$ cat config.mk
export PLATFORM = ihp-sg13g2
export DESIGN_NAME = sa_tile_writeback
export DESIGN_NICKNAME = d
export VERILOG_FILES = /design/src/rtl/systolic_array_pkg.sv /design/src/rtl/acc_bias_saturate.sv /design/src/rtl/sa_tile_writeback.sv
export SDC_FILE = /design/constraint.sdc
export NUM_CORES = 1
export LEC_CHECK = 0
export ABC_AREA = 0
export BUFFER_PORTS_ARGS = -buffer_cell sg13g2_buf_4
export CORE_ASPECT_RATIO = 2
export CORE_MARGIN = 17
export CORE_UTILIZATION = 45
export DETAILED_ROUTE_END_ITERATION = 8
export GPL_ROUTABILITY_DRIVEN = 1
export PLACE_DENSITY = 0.63
export SLEW_MARGIN = 20
export SYNTH_ARGS = -nofsm -noshare
export SYNTH_HDL_FRONTEND = slang
export SYNTH_SLANG_ARGS = --single-unit
export TNS_END_PERCENT = 20
$ cat constraint.sdc
create_clock -name clk -period 8.21 [get_ports clk]
set_input_delay 2.0525 -clock clk [delete_from_list [all_inputs] [get_ports clk]]
set_output_delay 2.0525 -clock clk [all_outputs]
set_load 0.02 [all_outputs]
$ cat src/rtl/systolic_array_pkg.sv
// Shared types and sizing for the systolic array output path.
// Holds the writeback FSM encoding and the default element/address widths.
package systolic_array_pkg;

    localparam int SA_TILE_DIM   = 2;
    localparam int SA_DATA_WIDTH = 8;
    localparam int SA_ADDR_WIDTH = 16;

    localparam int WB_IDLE_B  = 0;
    localparam int WB_RUN_B   = 1;
    localparam int WB_DRAIN_B = 2;
    localparam int WB_DONE_B  = 3;

    typedef enum logic [3:0] {
        WB_IDLE  = 4'b0001,
        WB_RUN   = 4'b0010,
        WB_DRAIN = 4'b0100,
        WB_DONE  = 4'b1000
    } writeback_state_t;

    localparam int WB_ELEMS = SA_TILE_DIM * SA_TILE_DIM;

    function automatic int wb_elems(input int tile_dim);
        return tile_dim * tile_dim;
    endfunction

endpackage

$ cat src/rtl/acc_bias_saturate.sv
// Adds a sign-extended bias to a double-width accumulator and clamps
// the sum into the signed DATA_WIDTH output range.
module acc_bias_saturate #(
    parameter int DATA_WIDTH = 8
) (
    input  logic signed [2*DATA_WIDTH-1:0] acc,
    input  logic signed [DATA_WIDTH-1:0]   bias,
    output logic signed [DATA_WIDTH-1:0]   result
);

    localparam int SUM_W = 2*DATA_WIDTH + 1;

    localparam logic signed [DATA_WIDTH-1:0] OUT_MAX = {1'b0, {(DATA_WIDTH-1){1'b1}}};
    localparam logic signed [DATA_WIDTH-1:0] OUT_MIN = {1'b1, {(DATA_WIDTH-1){1'b0}}};
    localparam logic signed [SUM_W-1:0] SUM_MAX = {{(SUM_W-DATA_WIDTH){1'b0}}, OUT_MAX};
    localparam logic signed [SUM_W-1:0] SUM_MIN = {{(SUM_W-DATA_WIDTH){1'b1}}, OUT_MIN};

    function automatic logic signed [DATA_WIDTH-1:0] sat_clamp(input logic signed [SUM_W-1:0] s);
        if (s > SUM_MAX) begin
            return OUT_MAX;
        end else if (s < SUM_MIN) begin
            return OUT_MIN;
        end else begin
            return s[DATA_WIDTH-1:0];
        end
    endfunction

    logic signed [SUM_W-1:0] sum;

    // One guard bit above the accumulator keeps the add from wrapping.
    assign sum    = {acc[2*DATA_WIDTH-1], acc} + {{(DATA_WIDTH+1){bias[DATA_WIDTH-1]}}, bias};
    assign result = sat_clamp(sum);

endmodule

$ cat src/rtl/sa_tile_writeback.sv
// Tile writeback: walks a finished accumulator tile row-major, reads the
// per-column bias, saturates and writes each in-range element to output RAM.
module sa_tile_writeback
    import systolic_array_pkg::*;
#(
    parameter int TILE_DIM   = SA_TILE_DIM,
    parameter int DATA_WIDTH = SA_DATA_WIDTH,
    parameter int ADDR_WIDTH = SA_ADDR_WIDTH
) (
    input  logic                                  clk,
    input  logic                                  rst,
    input  logic                                  start,
    input  logic [TILE_DIM*TILE_DIM*2*DATA_WIDTH-1:0] out_tile,
    input  logic [31:0]                           blk_row_idx,
    input  logic [31:0]                           blk_col_idx,
    input  logic [31:0]                           nrows,
    input  logic [31:0]                           ncols,
    input  logic [ADDR_WIDTH-1:0]                 out_base,
    input  logic                                  bias_enable,
    output logic [ADDR_WIDTH-1:0]                 bias_addr,
    output logic                                  bias_en,
    input  logic signed [DATA_WIDTH-1:0]          bias_rdata,
    output logic [ADDR_WIDTH-1:0]                 out_addr,
    output logic                                  out_en,
    output logic signed [DATA_WIDTH-1:0]          out_wdata,
    output logic                                  busy,
    output logic                                  done
);

    localparam int ELEMS = wb_elems(TILE_DIM);
    localparam int ACC_W = 2 * DATA_WIDTH;
    localparam int CNT_W = (ELEMS > 1) ? $clog2(ELEMS) : 1;
    localparam logic [CNT_W-1:0] LAST_CNT = CNT_W'(ELEMS - 1);

    writeback_state_t state, state_nxt;
    logic [CNT_W-1:0] elem_cnt;
    logic             run;
    logic             start_ok;

    logic [ELEMS*ACC_W-1:0] tile_q;
    logic [31:0]            blk_row_q, blk_col_q, nrows_q, ncols_q;
    logic [ADDR_WIDTH-1:0]  base_q;
    logic                   bias_on_q;

    assign run      = state[WB_RUN_B];
    assign start_ok = start && state[WB_IDLE_B];

    always_ff @(posedge clk) begin
        if (rst) begin
            state <= WB_IDLE;
        end else begin
            state <= state_nxt;
        end
    end

    always_comb begin
        state_nxt = state;
        busy      = 1'b0;
        done      = 1'b0;
        case (state)
            WB_IDLE: begin
                if (start) state_nxt = WB_RUN;
            end
            WB_RUN: begin
                busy = 1'b1;
                if (elem_cnt == LAST_CNT) state_nxt = WB_DRAIN;
            end
            WB_DRAIN: begin
                busy      = 1'b1;
                state_nxt = WB_DONE;
            end
            WB_DONE: begin
                busy      = 1'b1;
                done      = 1'b1;
                state_nxt = WB_IDLE;
            end
            default: state_nxt = WB_IDLE;
        endcase
    end

    always_ff @(posedge clk) begin
        if (rst) begin
            elem_cnt <= '0;
        end else if (run && elem_cnt != LAST_CNT) begin
            elem_cnt <= elem_cnt + 1'b1;
        end else begin
            elem_cnt <= '0;
        end
    end

    // Snapshot the tile context so the controller may move on immediately.
    always_ff @(posedge clk) begin
        if (start_ok) begin
            tile_q    <= out_tile;
            blk_row_q <= blk_row_idx;
            blk_col_q <= blk_col_idx;
            nrows_q   <= nrows;
            ncols_q   <= ncols;
            base_q    <= out_base;
            bias_on_q <= bias_enable;
        end
    end

    // ---- stage p0: element coordinates, address and bias read ----
    logic [31:0]             cnt_ext, r_idx, c_idx, gr, gc;
    logic                    vld_p0;
    logic [ADDR_WIDTH-1:0]   addr_p0;
    logic signed [ACC_W-1:0] acc_p0;

    assign cnt_ext = 32'(elem_cnt);
    assign r_idx   = cnt_ext / 32'(TILE_DIM);
    assign c_idx   = cnt_ext % 32'(TILE_DIM);
    assign gr      = blk_row_q * 32'(TILE_DIM) + r_idx;
    assign gc      = blk_col_q * 32'(TILE_DIM) + c_idx;
    assign vld_p0  = run && (gr < nrows_q) && (gc < ncols_q);
    assign addr_p0 = base_q + ADDR_WIDTH'(gr * ncols_q) + ADDR_WIDTH'(gc);
    assign acc_p0  = $signed(tile_q[cnt_ext*ACC_W +: ACC_W]);

    assign bias_en   = vld_p0 && bias_on_q;
    assign bias_addr = bias_en ? ADDR_WIDTH'(gc) : '0;

    // ---- stage p1: bias arrives, add/saturate, write ----
    logic                    vld_p1, bias_on_p1;
    logic [ADDR_WIDTH-1:0]   addr_p1;
    logic signed [ACC_W-1:0] acc_p1;
    logic signed [DATA_WIDTH-1:0] bias_term_p1, sat_p1;

    always_ff @(posedge clk) begin
        if (rst) begin
            vld_p1     <= 1'b0;
            bias_on_p1 <= 1'b0;
        end else begin
            vld_p1     <= vld_p0;
            bias_on_p1 <= bias_en;
        end
    end

    always_ff @(posedge clk) begin
        acc_p1  <= acc_p0;
        addr_p1 <= addr_p0;
    end

    assign bias_term_p1 = bias_on_p1 ? bias_rdata : '0;

    acc_bias_saturate #(
        .DATA_WIDTH(DATA_WIDTH)
    ) u_sat (
        .acc   (acc_p1),
        .bias  (bias_term_p1),
        .result(sat_p1)
    );

    assign out_en    = vld_p1;
    assign out_addr  = vld_p1 ? addr_p1 : '0;
    assign out_wdata = vld_p1 ? sat_p1 : '0;

endmodule

Yosys cells after proc, flatten, opt, wreduce, memory -nomap -nowiden
Index checks and enable logic that the tools add are counted.
{"block": "totals", "regBits": 247, "input_bits": 220, "out_inout_bits": 44, "wordCells": 53}
{"block": "classes", "n_addsub": 6, "multipliers": 1, "magnitude_cmp": 4, "n_eq_ne": 8, "shifts": 1, "mux": 11, "bitwise_logic": 1, "n_reduce_logical": 8}
{"op": "32-bit by 1-bit adder with 32-bit output", "count": 2}
{"op": "32-bit less-than comparator", "count": 2}
{"op": "64-bit by 7-bit indexed part select with 16-bit output", "count": 1}
{"op": "16-bit adder", "count": 2}
{"op": "32-bit by 32-bit multiplier with 16-bit output", "count": 1}
{"op": "16-bit two-way mux", "count": 2}
{"op": "8-bit two-way mux", "count": 4}
{"op": "16-bit by 8-bit adder with 17-bit output", "count": 1}
{"op": "17-bit by 8-bit greater-than comparator with 1-bit output, second input constant", "count": 1}
{"op": "17-bit by 8-bit less-than comparator with 1-bit output, second input constant", "count": 1}
{"op": "4-bit case mux with 3 select lines", "count": 1}
{"op": "4-bit two-way mux", "count": 2}
{"op": "2-bit != test, second input constant", "count": 3}
{"op": "1-bit logical AND", "count": 5}
{"op": "4-bit by 1-bit equality test with 1-bit output, second input constant", "count": 1}
{"op": "4-bit by 2-bit equality test with 1-bit output, second input constant", "count": 1}
{"op": "4-bit by 3-bit equality test with 1-bit output, second input constant", "count": 1}
{"op": "4-bit equality test, second input constant", "count": 1}
{"op": "3-bit OR reduction", "count": 1}
{"op": "2-bit by 1-bit adder with 2-bit output, second input constant", "count": 1}
{"op": "2-bit equality test, second input constant", "count": 1}
{"op": "1-bit two-way mux", "count": 2}
{"op": "2-bit AND reduction", "count": 1}
{"op": "2-bit OR reduction", "count": 1}
{"op": "1-bit inverter", "count": 1}

Longest topological paths before layout
Gate-level depths: netlist of run 1.
{"block": "logic_depth", "depth_word": 6, "mapped_depth": 25, "ltp_nobuf": 18}

By module
Synthesis of run 1 repeated with hierarchy kept, for this count alone.
{"block": "unflattened", "cells_unflattened": 2014, "area_unflattened_um2": 32059.6}
{"module": "sa_tile_writeback", "instances": 1, "cells_each": 1843, "area_per_inst_um2": 30267.0, "seq_area_each_um2": 12100.2}
{"module": "acc_bias_saturate", "instances": 1, "cells_each": 171, "area_per_inst_um2": 1792.6, "seq_area_each_um2": 0.0}

Worst setup path before layout of run 1
No wires, ideal clock.
{"block": "synth_timing", "path_kind": "input -> output", "start": "input port bias_rdata[0]", "end": "output port out_wdata[0]", "t_arrival_ps": 4192, "required_ps": 6157, "path_slack_ps": 1966, "stages": 23, "n_path_buf": 5, "cell_sequence": "nand2_1 o21ai_1 a21oi_1 o21ai_1 buf_1 a21o_1 a22oi_1 o21ai_1 buf_1 a21o_1 a22oi_1 o21ai_1 and2_1 buf_1 and4_1 buf_1 nor3_1 a22oi_1 nor3_1 o21ai_1 nand3b_1 buf_1 o21ai_1"}
{"block": "synth_between", "elab_chain_len": 6, "word_cells_on_any_way": 7, "classes_between": "add/sub: 1; order compare: 2; mux: 4"}
{"item": "start, declared", "line_no": "sa_tile_writeback.sv:22", "source": "input logic signed [DATA_WIDTH-1:0] bias_rdata,"}
{"item": "8-bit two-way mux (*)", "line_no": "sa_tile_writeback.sv:143", "source": "assign bias_term_p1 = bias_on_p1 ? bias_rdata : '0;"}
{"item": "16-bit by 8-bit adder with 17-bit output (*)", "line_no": "acc_bias_saturate.sv:31", "source": "assign sum = {acc[2*DATA_WIDTH-1], acc} + {{(DATA_WIDTH+1){bias[DATA_WIDTH-1]}}, bias};"}
{"item": "17-bit by 8-bit less-than comparator with 1-bit output", "line_no": "acc_bias_saturate.sv:21", "source": "end else if (s < SUM_MIN) begin"}
{"item": "8-bit two-way mux", "line_no": "acc_bias_saturate.sv:21"}
{"item": "8-bit two-way mux (*)", "line_no": "acc_bias_saturate.sv:19", "source": "if (s > SUM_MAX) begin"}
{"item": "8-bit two-way mux (*)", "line_no": "sa_tile_writeback.sv:155", "source": "assign out_wdata = vld_p1 ? sat_p1 : '0;"}
{"item": "end, declared", "line_no": "sa_tile_writeback.sv:25", "source": "output logic signed [DATA_WIDTH-1:0] out_wdata,"}
Mark *: on every way between the ends. The rest lies on a longest branch, timed or not.

Worst setup path after layout of run 1
{"block": "layout_timing", "start": "input port bias_rdata[0]", "end": "output port out_wdata[6]"}
The elaborated chain is that of the path after synthesis.

==> out/qor.yml, run 1 <==
worst_setup_path:
  crit-reg2reg-launch: "ncols_q[2]"
  crit_type: "in2out"
  reg2regPathDepth: 22
  slowest_delay_ps: 320
  endpoint_kind: "output pin"
  slowest_stage: "nand3b_1"
  cp_common_cell: "o21ai_1"
  path_max_fanout: 7
  critical_path_arrival_ps: 4990
  crit_path_cell_trace: "buf_4 > nand2_1 > o21ai_1 > a21oi_1 > o21ai_1 > a21o_1 > a22oi_1 > o21ai_1 > a21o_1 > a22oi_1 > o21ai_1 > and2_1 > and4_1 > nor3_1 > a22oi_1 > nor3_1 > o21ai_1 > nand3b_1 > o21ai_1 > buf_4"
  start_kind: "input port"
  rrSetupSlack_ps: 4400
  worstPathRequired_ps: 6160
  r2r-end: "addr_p1[15]"
floorplan:
  tap_cells: 0
  die_area_mm2: 0.0913
  core.rowCount: 99
  die_x_um: 222
  core_area_mm2: 0.0702
  fp.dieH_um: 411
  ios: 264
  initial_core_util: 0.454
yosys:
  synthCells: 2027
  syn_area_mm2: 0.0319
  syn_area_per_cell_um2: 15.7
  yosys-top-cells-area: "dfrbpq_1, mux2_1, xnor2_1"
  yosysTopAreaCellShare: 0.379
  ys_types: 38
  synth_top_cell_by_area: "dfrbpq_1"
  synth_seq_cells: 247
  yosysMostFrequentCell: "dfrbpq_1"
  ys_seq_area_frac: 0.379
  ys.flop_type: "dfrbpq_1"
  synth_warnings: 1
  ys_top_cells_by_count: "dfrbpq_1, nand2_1, xnor2_1"
flow_run:
  cap_violations: 0
global_routing:
  antenna_found_initial: 0
  grt_use_total: 0.0941
  grt_max_degree: 9
  grt_pass1_wl_mm: 99.5
  grt_overflow: 0
  first_global_vias: 14100
timing:
  rsz0062_at_grt: "false"
  finalHoldViolations: 0
  fin_ws_ps: 1160
  slew_violations: 0
  fin_skew_ps: 11.6
  min_period_over_period: 0.858
  min_period_ps: 7050
  setup_viol: 0
  clock.fmax_mhz: 142
  tightestPinTransition_ps: 536
  finalSetupTns_ps: 0
  relSlewSlack: 0.786
  drv_fanout: 0
layout:
  design_area_mm2: 0.0384
  final_nets: 2709
  final_layout_size_suffix_gt1_frac: 0.126
  diodes: 0
  syn_to_final_growth_pct: 20.2
clock_tree:
  clock_sinks: 247
  postCtsSetupBuffers: 0
  ctsHoldBuffers: 0
  cts_tree: "done"
  root_buffer: "buf_16"
  cts_resized: 0
  cts-buffers-inserted: 40
  clkLatencyLatePin_ps: 270
  htreeDepth: 3
  clock_path_buffers: 3
  clk_pin_slew_worst_paths_ps: 20
power_and_ir_drop:
  share_seq_of_total_power: 0.329
  power.leakage_nw: 2250
  power_per_cell_area_mw_per_mm2: 164
  ir_worst_vdd_uv: 7540
  comb_power_share: 0.497
  swShare: 0.346
  internal_power_w: 0.00412
  p_clk_frac: 0.174
  switchingPower_w: 0.00218
status:
  outcome: "completed"
detailed_routing:
  drt_iter0_drc: 888
  drc: 0
  totalWireLength_mm: 65.7
  drtAntennaViolNets: 0
  avgViaCountPerCell: 5.69
  metal2_length_mm: 35.9
  vias: 14200
  dr.pass1.iters: 5
  wl_metal3_mm: 27.0
  wire_per_inst_um: 26.4
  wl_metal4_mm: 2.80
hold_path:
  hold_path_startpoint: "nrows_q[3]"
  hold_path_end: "nrows_q[3]"
  hp-class: "reg2reg"
  min_path_cells: 1
placed_design:
  dp_hpwl_mm: 54.8
  dp_slack_ps: 1150
  io_buffers: 261
  gp_congestion: 0.589
  dpl_cell_area_mm2: 0.0365
==> cell families after synthesis <==
group,after synthesis,share of synthesized area
compound gates,318,0.0979
xor+xnor,303,0.138
buf+inv,238,0.0619
flops,247,0.379
mux,227,0.139
other cells,1,0.000228
simple gates,693,0.184
==> layer usage <==
| layer | vias to the layer above | share of wire | GRT usage |
|---|---|---|---|
| Metal1 | 7658 | - | - |
| Metal2 | 6161 | 0.55 | 0.241 |
| Metal3 | 338 | 0.41 | 0.140 |
| Metal4 | 2 | 0.043 | 0.00347 |
| Metal5 | - | 0.00026 | 0 |
==> registers in the layout, indices dropped and copies added (netlist names) <==
register / flops
tile_q: 64
ncols_q: 32
nrows_q: 32
blk_col_q: 31
blk_row_q: 31
acc_p1: 16
addr_p1: 16
base_q: 16
state: 4
elem_cnt: 2
bias_on_p1: 1
bias_on_q: 1
out_en: 1
==> metrics by stage <==
| step | util | std cells | total power, W | hold WS, ps |
|---|---|---|---|---|
| after floorplan | - | 2273 | 0.00473 | 299 |
| after global placement | 0.520 | 2447 | 0.00515 | 308 |
| after detailed placement | 0.520 | 2447 | 0.00523 | 310 |
| after CTS | 0.546 | 2489 | 0.00635 | 317 |
| after global routing | 0.546 | 2489 | 0.00675 | 325 |
| final | 0.546 | 2489 | 0.00630 | 313 |
==> worst max-delay path, delay by kind of cell <==
family	cells	cell delay, ps
and+or+nand+nor	6	870
buffers and inverters	2	240
AOI/OAI and AO/OA	12	1810
==> layout by cell type, fill, tap and decap left out, drive strengths merged <==
master | Yosys | routed
a21o | 24 | 24
a221oi | 14 | 14
nand4 | 22 | 22
or2 | 34 | 34
nor2 | 110 | 110
mux2 | 211 | 211
tiehi | 1 | 247
a21oi | 93 | 93
nand3 | 34 | 34
or4 | 3 | 3
a22oi | 33 | 33
inv | 58 | 59
nand2b | 57 | 57
nor3 | 31 | 31
and4 | 4 | 4
or3 | 4 | 4
nor4 | 21 | 21
xor2 | 65 | 65
nor2b | 43 | 43
nand3b | 5 | 5
o21ai | 154 | 154
nand2 | 243 | 243
xnor2 | 238 | 238
dfrbpq | 247 | 247
mux4 | 16 | 16
and3 | 6 | 6
buf | 180 | 395
and2 | 76 | 76
==> worst max-delay path by stage <==
stage                               to     startpoint  slack, ps  cells after the start
after floorplan           out_wdata[0]  bias_rdata[0]       1970                     23
after global placement    out_wdata[5]  bias_rdata[0]       1250                     20
after detailed placement  out_wdata[6]  bias_rdata[0]       1150                     20
after CTS                 out_wdata[6]  bias_rdata[0]       1150                     20
after global routing      out_wdata[5]  bias_rdata[0]        830                     20
final                     out_wdata[6]  bias_rdata[0]       1160                     20
==> cell type report <==
class / count / area [um2]
clock buffers: 41 / 1860
clock inverters: 1 / 5.44
fillers: 3864 / 31900
inverters: 58 / 316
multi-input cells: 1541 / 17800
flip-flops and latches: 247 / 12100
tie cells: 247 / 1790
repair buffers: 354 / 4460
==> power by group through the flow <==
stage / registers [W] / clock network [W] / logic [W]
2_1_floorplan: 0.00202 / 0 / 0.00271
3_3_place_gp: 0.00208 / 0 / 0.00307
3_5_place_dp: 0.00209 / 0 / 0.00315
4_1_cts: 0.00207 / 0.00112 / 0.00316
5_1_grt: 0.00209 / 0.00116 / 0.00350
6_report: 0.00207 / 0.00110 / 0.00313
(Power assumes the default switching activity.)
==> run 2: changes to the inputs <==
--- a/config.mk
+++ b/config.mk
@@ -10,9 +10,10 @@
 export CORE_ASPECT_RATIO = 2
 export CORE_MARGIN = 17
 export CORE_UTILIZATION = 45
+export CTS_CLUSTER_DIAMETER = 80
 export DETAILED_ROUTE_END_ITERATION = 8
 export GPL_ROUTABILITY_DRIVEN = 1
-export PLACE_DENSITY = 0.63
+export PLACE_DENSITY = 0.66
 export SLEW_MARGIN = 20
 export SYNTH_ARGS = -nofsm -noshare
 export SYNTH_HDL_FRONTEND = slang
==> constraint.sdc (replaced) <==
create_clock -name clk -period 6.1 [get_ports clk]
set_input_delay 1.525 -clock clk [delete_from_list [all_inputs] [get_ports clk]]
set_output_delay 1.525 -clock clk [all_outputs]
set_load 0.02 [all_outputs]
==> run 2 against run 1 <==
Against the previous run:
- sequential cell count did not move
- clock power increased by 58%
- utilization is 0.69 points higher
- critical endpoint is now out_wdata[3]
==> out/qor.yml, run 2 (synthesis gave the netlist of run 1 again) <==
status:
  outcome: "completed"
detailed_routing:
  drt_iter0_drc: 843  # -5.1%
  drtAntennaViolNets: 0  # unchanged
  drc: 0  # unchanged
  totalWireLength_mm: 64.5  # -1.9%
  vias: 14200  # +0.49%
  dr.pass1.iters: 4  # -1
  avgViaCountPerCell: 5.68  # -0.19%
  wire_per_inst_um: 25.7  # -2.6%
global_routing:
  antenna_found_initial: 0  # unchanged
  grt_use_total: 0.0929  # -0.00112
  first_global_vias: 14400  # +1.6%
  grt_overflow: 0  # unchanged
  use_metal2: 0.240  # -0.00106
  grt_max_degree: 9  # unchanged
  grt-busiest-layer: "Metal2"
  use_metal3: 0.137  # -0.00300
  use_metal4: 0.00324  # -0.000231
  grt_pass1_wl_mm: 99.5  # about the same
hold_path:
  hp-class: "reg2reg"
  hold_path_end: "tile_q[20]"
  hold_path_startpoint: "tile_q[20]"
  min_path_cells: 1  # unchanged
placed_design:
  io_buffers: 261  # unchanged
  gp_congestion: 0.597  # +1.3%
  dp_hpwl_mm: 54.1  # -1.2%
worst_setup_path:
  crit-reg2reg-launch: "ncols_q[2]"
  critPathTopFamily: "compound AO/OA/AOI/OAI gates"
  slowest_delay_ps: 270  # -50 ps
  worstPathRequired_ps: 4580  # -1580 ps
  slowest_stage: "o21ai_1"
  endpoint_kind: "output pin"
  crit_type: "in2out"
  rrSetupSlack_ps: 2330  # -2070 ps
  crit_path_cell_trace: "buf_4 > nand2_1 > o21ai_1 > a21oi_1 > o21ai_1 > buf_2 > a21o_1 > a22oi_1 > o21ai_1 > a21o_1 > a22oi_1 > o21ai_1 > and2_1 > and4_1 > nor3_1 > a22oi_1 > nor3_1 > o21ai_1 > nand3b_1 > buf_1 > o21ai_1 > buf_4"
  r2r-end: "addr_p1[15]"
  critical_path_arrival_ps: 4300  # -690 ps
  start_kind: "input port"
  path_max_fanout: 6  # -1
  cp_common_cell: "o21ai_1"
  reg2regPathDepth: 22  # unchanged
  cp_num_buf_inv: 4  # +2
timing:
  min_period_over_period: 0.955
  tightestPinTransition_ps: 553  # +16.9 ps
  setup_viol: 0  # unchanged
  finalHoldViolations: 0  # unchanged
  clock.fmax_mhz: 172
  slew_violations: 0  # unchanged
  rsz0062_at_grt: "false"
  finalSetupTns_ps: 0  # unchanged
  relSlewSlack: 0.780  # -0.00676
  min_period_ps: 5820
  fin_skew_ps: 5.95  # -5.69 ps
  drv_fanout: 0  # unchanged
clock_tree:
  clock_sinks: 247  # unchanged
  clk_pin_slew_worst_paths_ps: 20  # about the same
  htreeDepth: 3  # unchanged
  cts_tree: "done"
  ctsHoldBuffers: 0  # unchanged
  cts_resized: 0  # unchanged
  clock_path_buffers: 3  # unchanged
  postCtsSetupBuffers: 0  # unchanged
  root_buffer: "buf_16"
  cts-buffers-inserted: 42  # +5.0%
  clkLatencyLatePin_ps: 270  # about the same
layout:
  final_layout_size_suffix_gt1_frac: 0.130  # +0.00433
  syn_to_final_growth_pct: 21.8
  final_nets: 2715  # +0.22%
  largest_register_ffs: 64  # unchanged
  fillers: 3837  # -0.70%
  multi_input_area_mm2: 0.0178  # unchanged
  final_common_cell: "buf_4"
  diodes: 0  # unchanged
  largestRegisters: "tile_q: 64 flops, ncols_q: 32 flops, nrows_q: 32 flops"
  final-seq-area_mm2: 0.0121  # unchanged
  largest-register: "tile_q"
  layout_common_cells: "buf_4, dfrbpq_1, tiehi"
floorplan:
  core_area_mm2: 0.0702  # unchanged
  fp.dieH_um: 411  # unchanged
  core.rowCount: 99  # unchanged
  die_area_mm2: 0.0913  # unchanged
  ios: 264  # unchanged
  initial_core_util: 0.454  # unchanged
  die_x_um: 222  # unchanged
  tap_cells: 0  # unchanged
power_and_ir_drop:
  power_per_cell_area_mw_per_mm2: 225  # +37%
  ir_worst_vdd_uv: 7170  # -4.9%
  p_total_w: 0.00873  # +39%
  power.leakage_nw: 2230  # -0.83%
flow_run:
  cap_violations: 0  # unchanged
## run 2: cell types whose count changed in the layout (fill, tap and decap cells not counted)
cell	previous run	this run
buf_16	41	50
buf_1	93	96
buf_2	0	1
buf_8	0	1
inv_1	59	60
inv_2	0	1
inv_4	0	1
## run 2: worst max-delay path by stage
stage | start | to | slack (ps) | cells past startpoint
2_1_floorplan | bias_rdata[0] | out_wdata[0] | 910 | 23
4_1_cts | bias_rdata[0] | out_wdata[3] | 210 | 21
3_5_place_dp | bias_rdata[0] | out_wdata[3] | 240 | 21
3_3_place_gp | bias_rdata[0] | out_wdata[4] | 380 | 21
6_report | bias_rdata[0] | out_wdata[3] | 280 | 22
5_1_grt | bias_rdata[0] | out_wdata[3] | 80 | 22
## run 2: worst reg2reg max path, delay by kind of cell, from the launching register on
| family | cells | stage delay [ps] |
|---|---|---|
| and+or+nand+nor | 6 | 850 |
| DFF | 1 | 250 |
| AOI/OAI and AO/OA | 5 | 610 |
| xor gates and xnor gates | 7 | 1160 |
| buffers and inverters | 4 | 770 |
## run 2: final cells by class
| cell class | instances | share of cell area |
|---|---|---|
| clock inverters | 4 | 0.000747 |
| inverters | 58 | 0.00813 |
| multi-input cells | 1541 | 0.459 |
| clock buffers | 51 | 0.0590 |
| tie cells | 247 | 0.0462 |
| repair buffers | 358 | 0.116 |
| flip-flops and latches | 247 | 0.312 |
## run 2: where the power goes
| part | switching (W) | internal, W | total [W] |
|---|---|---|---|
| registers | 0.000135 | 0.00265 | 0.00279 |
| logic | 0.00229 | 0.00191 | 0.00420 |
| clock network | 0.000535 | 0.00121 | 0.00174 |
## run 2: per-stage QoR
| stage | setup slack [ps] | cell area [um2] | utilization | hold WS (ps) | std cells |
|---|---|---|---|---|---|
| floorplan | 911 | 33700 | - | 299 | 2273 |
| global placement | 380 | 36500 | 0.520 | 308 | 2449 |
| detailed placement | 242 | 36500 | 0.520 | 308 | 2449 |
| CTS | 209 | 38800 | 0.553 | 318 | 2504 |
| global route | 84.9 | 38800 | 0.553 | 323 | 2506 |
| finish | 275 | 38800 | 0.553 | 313 | 2506 |
## run 2: metal layers
metal	vias up	wire length, um
Metal5	-	0
Metal4	0	2730
Metal3	360	26300
Metal2	6198	35400
Metal1	7671	-
==> run 3: changes to the inputs <==
--- a/config.mk
+++ b/config.mk
@@ -7,7 +7,6 @@
 export LEC_CHECK = 0
 export ABC_AREA = 0
 export BUFFER_PORTS_ARGS = -buffer_cell sg13g2_buf_4
-export CORE_ASPECT_RATIO = 2
 export CORE_MARGIN = 17
 export CORE_UTILIZATION = 45
 export CTS_CLUSTER_DIAMETER = 80
==> run 3 against run 2 <==
Against the previous run:
- non-clock buffer count down 3
- sequential power about the same
- total power down 0.69%
- combinational power about the same
- clock-buffer cell count up 3
- die area down 1.2%
- via count up 0.32%
- cell count about the same
- critical path type unchanged
==> out/qor.yml, run 3 (synthesis gave the netlist of run 1 again) <==
status:
  outcome: "completed"
detailed_routing:
  dr.pass1.iters: 5  # +1
  avgViaCountPerCell: 5.70  # +0.36%
  wl_metal3_mm: 28.6  # +8.7%
  totalWireLength_mm: 64.5  # about the same
  wl_metal4_mm: 2.05  # -25%
  wire_per_inst_um: 25.8  # about the same
  drt_iter0_drc: 777  # -7.8%
  vias: 14300  # +0.32%
  metal2_length_mm: 33.8  # -4.6%
  drc: 0  # unchanged
  drtAntennaViolNets: 0  # unchanged
global_routing:
  grt_max_degree: 9  # unchanged
  first_global_vias: 14700  # +2.2%
  grt_use_total: 0.0926  # -0.000295
  grt_overflow: 0  # unchanged
  grt_pass1_wl_mm: 98.8  # -0.69%
  antenna_found_initial: 0  # unchanged
clock_tree:
  root_buffer: "buf_8"
  clock_sinks: 247  # unchanged
  clk_pin_slew_worst_paths_ps: 20  # about the same
  clkLatencyLatePin_ps: 320  # +50 ps
  postCtsSetupBuffers: 0  # unchanged
  clock_path_buffers: 3  # unchanged
  cts_resized: 0  # unchanged
  htreeDepth: 3  # unchanged
  cts_tree: "done"
  ctsHoldBuffers: 0  # unchanged
  cts-buffers-inserted: 44  # +4.8%
timing:
  min_period_ps: 5780  # -49.7 ps
  tightestPinTransition_ps: 699  # +147 ps
  min_period_over_period: 0.947  # -0.00815
  rsz0062_at_grt: "false"
  relSlewSlack: 0.721  # -0.0585
  finalHoldViolations: 0  # unchanged
  drv_fanout: 0  # unchanged
  setup_viol: 0  # unchanged
  finalSetupTns_ps: 0  # unchanged
  slew_violations: 0  # unchanged
  fin_skew_ps: 11.4  # +5.46 ps
  clock.fmax_mhz: 173  # +0.86%
floorplan:
  tap_cells: 0  # unchanged
  core_area_mm2: 0.0694  # -1.2%
  core.rowCount: 69  # -30%
  die_area_mm2: 0.0902  # -1.2%
  die_x_um: 300  # +35%
  fp.dieH_um: 300  # -27%
  initial_core_util: 0.460  # +0.00574
  ios: 264  # unchanged
worst_setup_path:
  endpoint_kind: "output pin"
  start_kind: "input port"
  path_max_fanout: 7  # +1
  critical_path_arrival_ps: 4250  # -50 ps
  crit-reg2reg-launch: "blk_row_q[2]"
  worstPathRequired_ps: 4580  # about the same
  crit_start: "bias_rdata[0]"
  crit_type: "in2out"
  rrSetupSlack_ps: 2430  # +100 ps
placed_design:
  io_buffers: 261  # unchanged
  dpl_cell_area_mm2: 0.0365  # about the same
  gp_congestion: 0.553  # -7.3%
  dp_hpwl_mm: 53.4  # -1.4%
layout:
  diodes: 0  # unchanged
  largest-register: "tile_q"
  design_area_mm2: 0.0387  # -0.33%
  syn_to_final_growth_pct: 21.4
  largestRegisters: "tile_q: 64 flops, ncols_q: 32 flops, nrows_q: 32 flops"
  final_layout_size_suffix_gt1_frac: 0.132  # +0.00125
  layout_common_cells: "buf_4, dfrbpq_1, tiehi"
  largest_register_ffs: 64  # unchanged
  final_nets: 2714  # -0.037%
  final_common_cell: "buf_4"
hold_path:
  hold_path_startpoint: "tile_q[32]"
  hp-class: "reg2reg"
power_and_ir_drop:
  power_per_cell_area_mw_per_mm2: 224  # -0.35%
  ir_worst_vdd_uv: 9480  # +32%
  power.leakage_nw: 2180  # -2.1%
flow_run:
  cap_violations: 0  # unchanged
[run 3: changes by cell type in the layout (fill, tap and decap cells not counted), sizes merged]
cell / previous run / this run
inv: 62 / 61
[run 3: per-layer routing]
layer,GRT usage,vias to the layer above,share of wire
Metal1,-,7679,-
Metal2,0.224,6279,0.52
Metal3,0.150,314,0.44
Metal4,0.00278,2,0.032
Metal5,0,-,0.00040
[run 3: path summary, 6_finish.rpt]
kind,to,cells past startpoint
worst max register to register,addr_p1[12],19
worst min register to register,tile_q[32],1
worst min-delay path,tile_q[32],1
worst max-delay path,out_wdata[6],21
[run 3: critical path, stage by stage]
cell	delay, ps
buf_4	70
nand2_1	70
o21ai_1	170
a21oi_1	110
o21ai_1	280
a21o_1	180
a22oi_1	60
o21ai_1	270
a21o_1	190
a22oi_1	60
o21ai_1	150
and2_1	170
and4_1	210
nor3_1	50
a22oi_1	80
nor3_1	50
o21ai_1	120
nand3b_1	110
buf_4	120
o21ai_1	50
buf_4	140
[run 3: power by group]
| group | internal, W | switching [W] | total, W |
|---|---|---|---|
| clock | 0.00114 | 0.000526 | 0.00167 |
| sequential | 0.00265 | 0.000137 | 0.00279 |
| combinational | 0.00191 | 0.00230 | 0.00421 |
| total | 0.00570 | 0.00296 | 0.00867 |
[run 3: layout make-up]
class / count / area [um2]
clock buffer: 54 / 2190
clock inverter: 3 / 20.0
fill: 3756 / 30600
inverter: 58 / 316
multi-input combinational: 1541 / 17800
sequential: 247 / 12100
tie: 247 / 1790
timing repair buffer: 355 / 4480
[run 3: stage by stage]
step	power [W]	worst slack [ps]	hold slack (ps)	std cells	utilization
6_report	0.00867	325	313	2505	0.558
5_1_grt	0.00926	101	322	2505	0.558
4_1_cts	0.00869	251	318	2504	0.558
3_5_place_dp	0.00700	256	311	2447	0.526
3_3_place_gp	0.00686	401	309	2447	0.526
2_1_floorplan	0.00637	911	299	2273	-
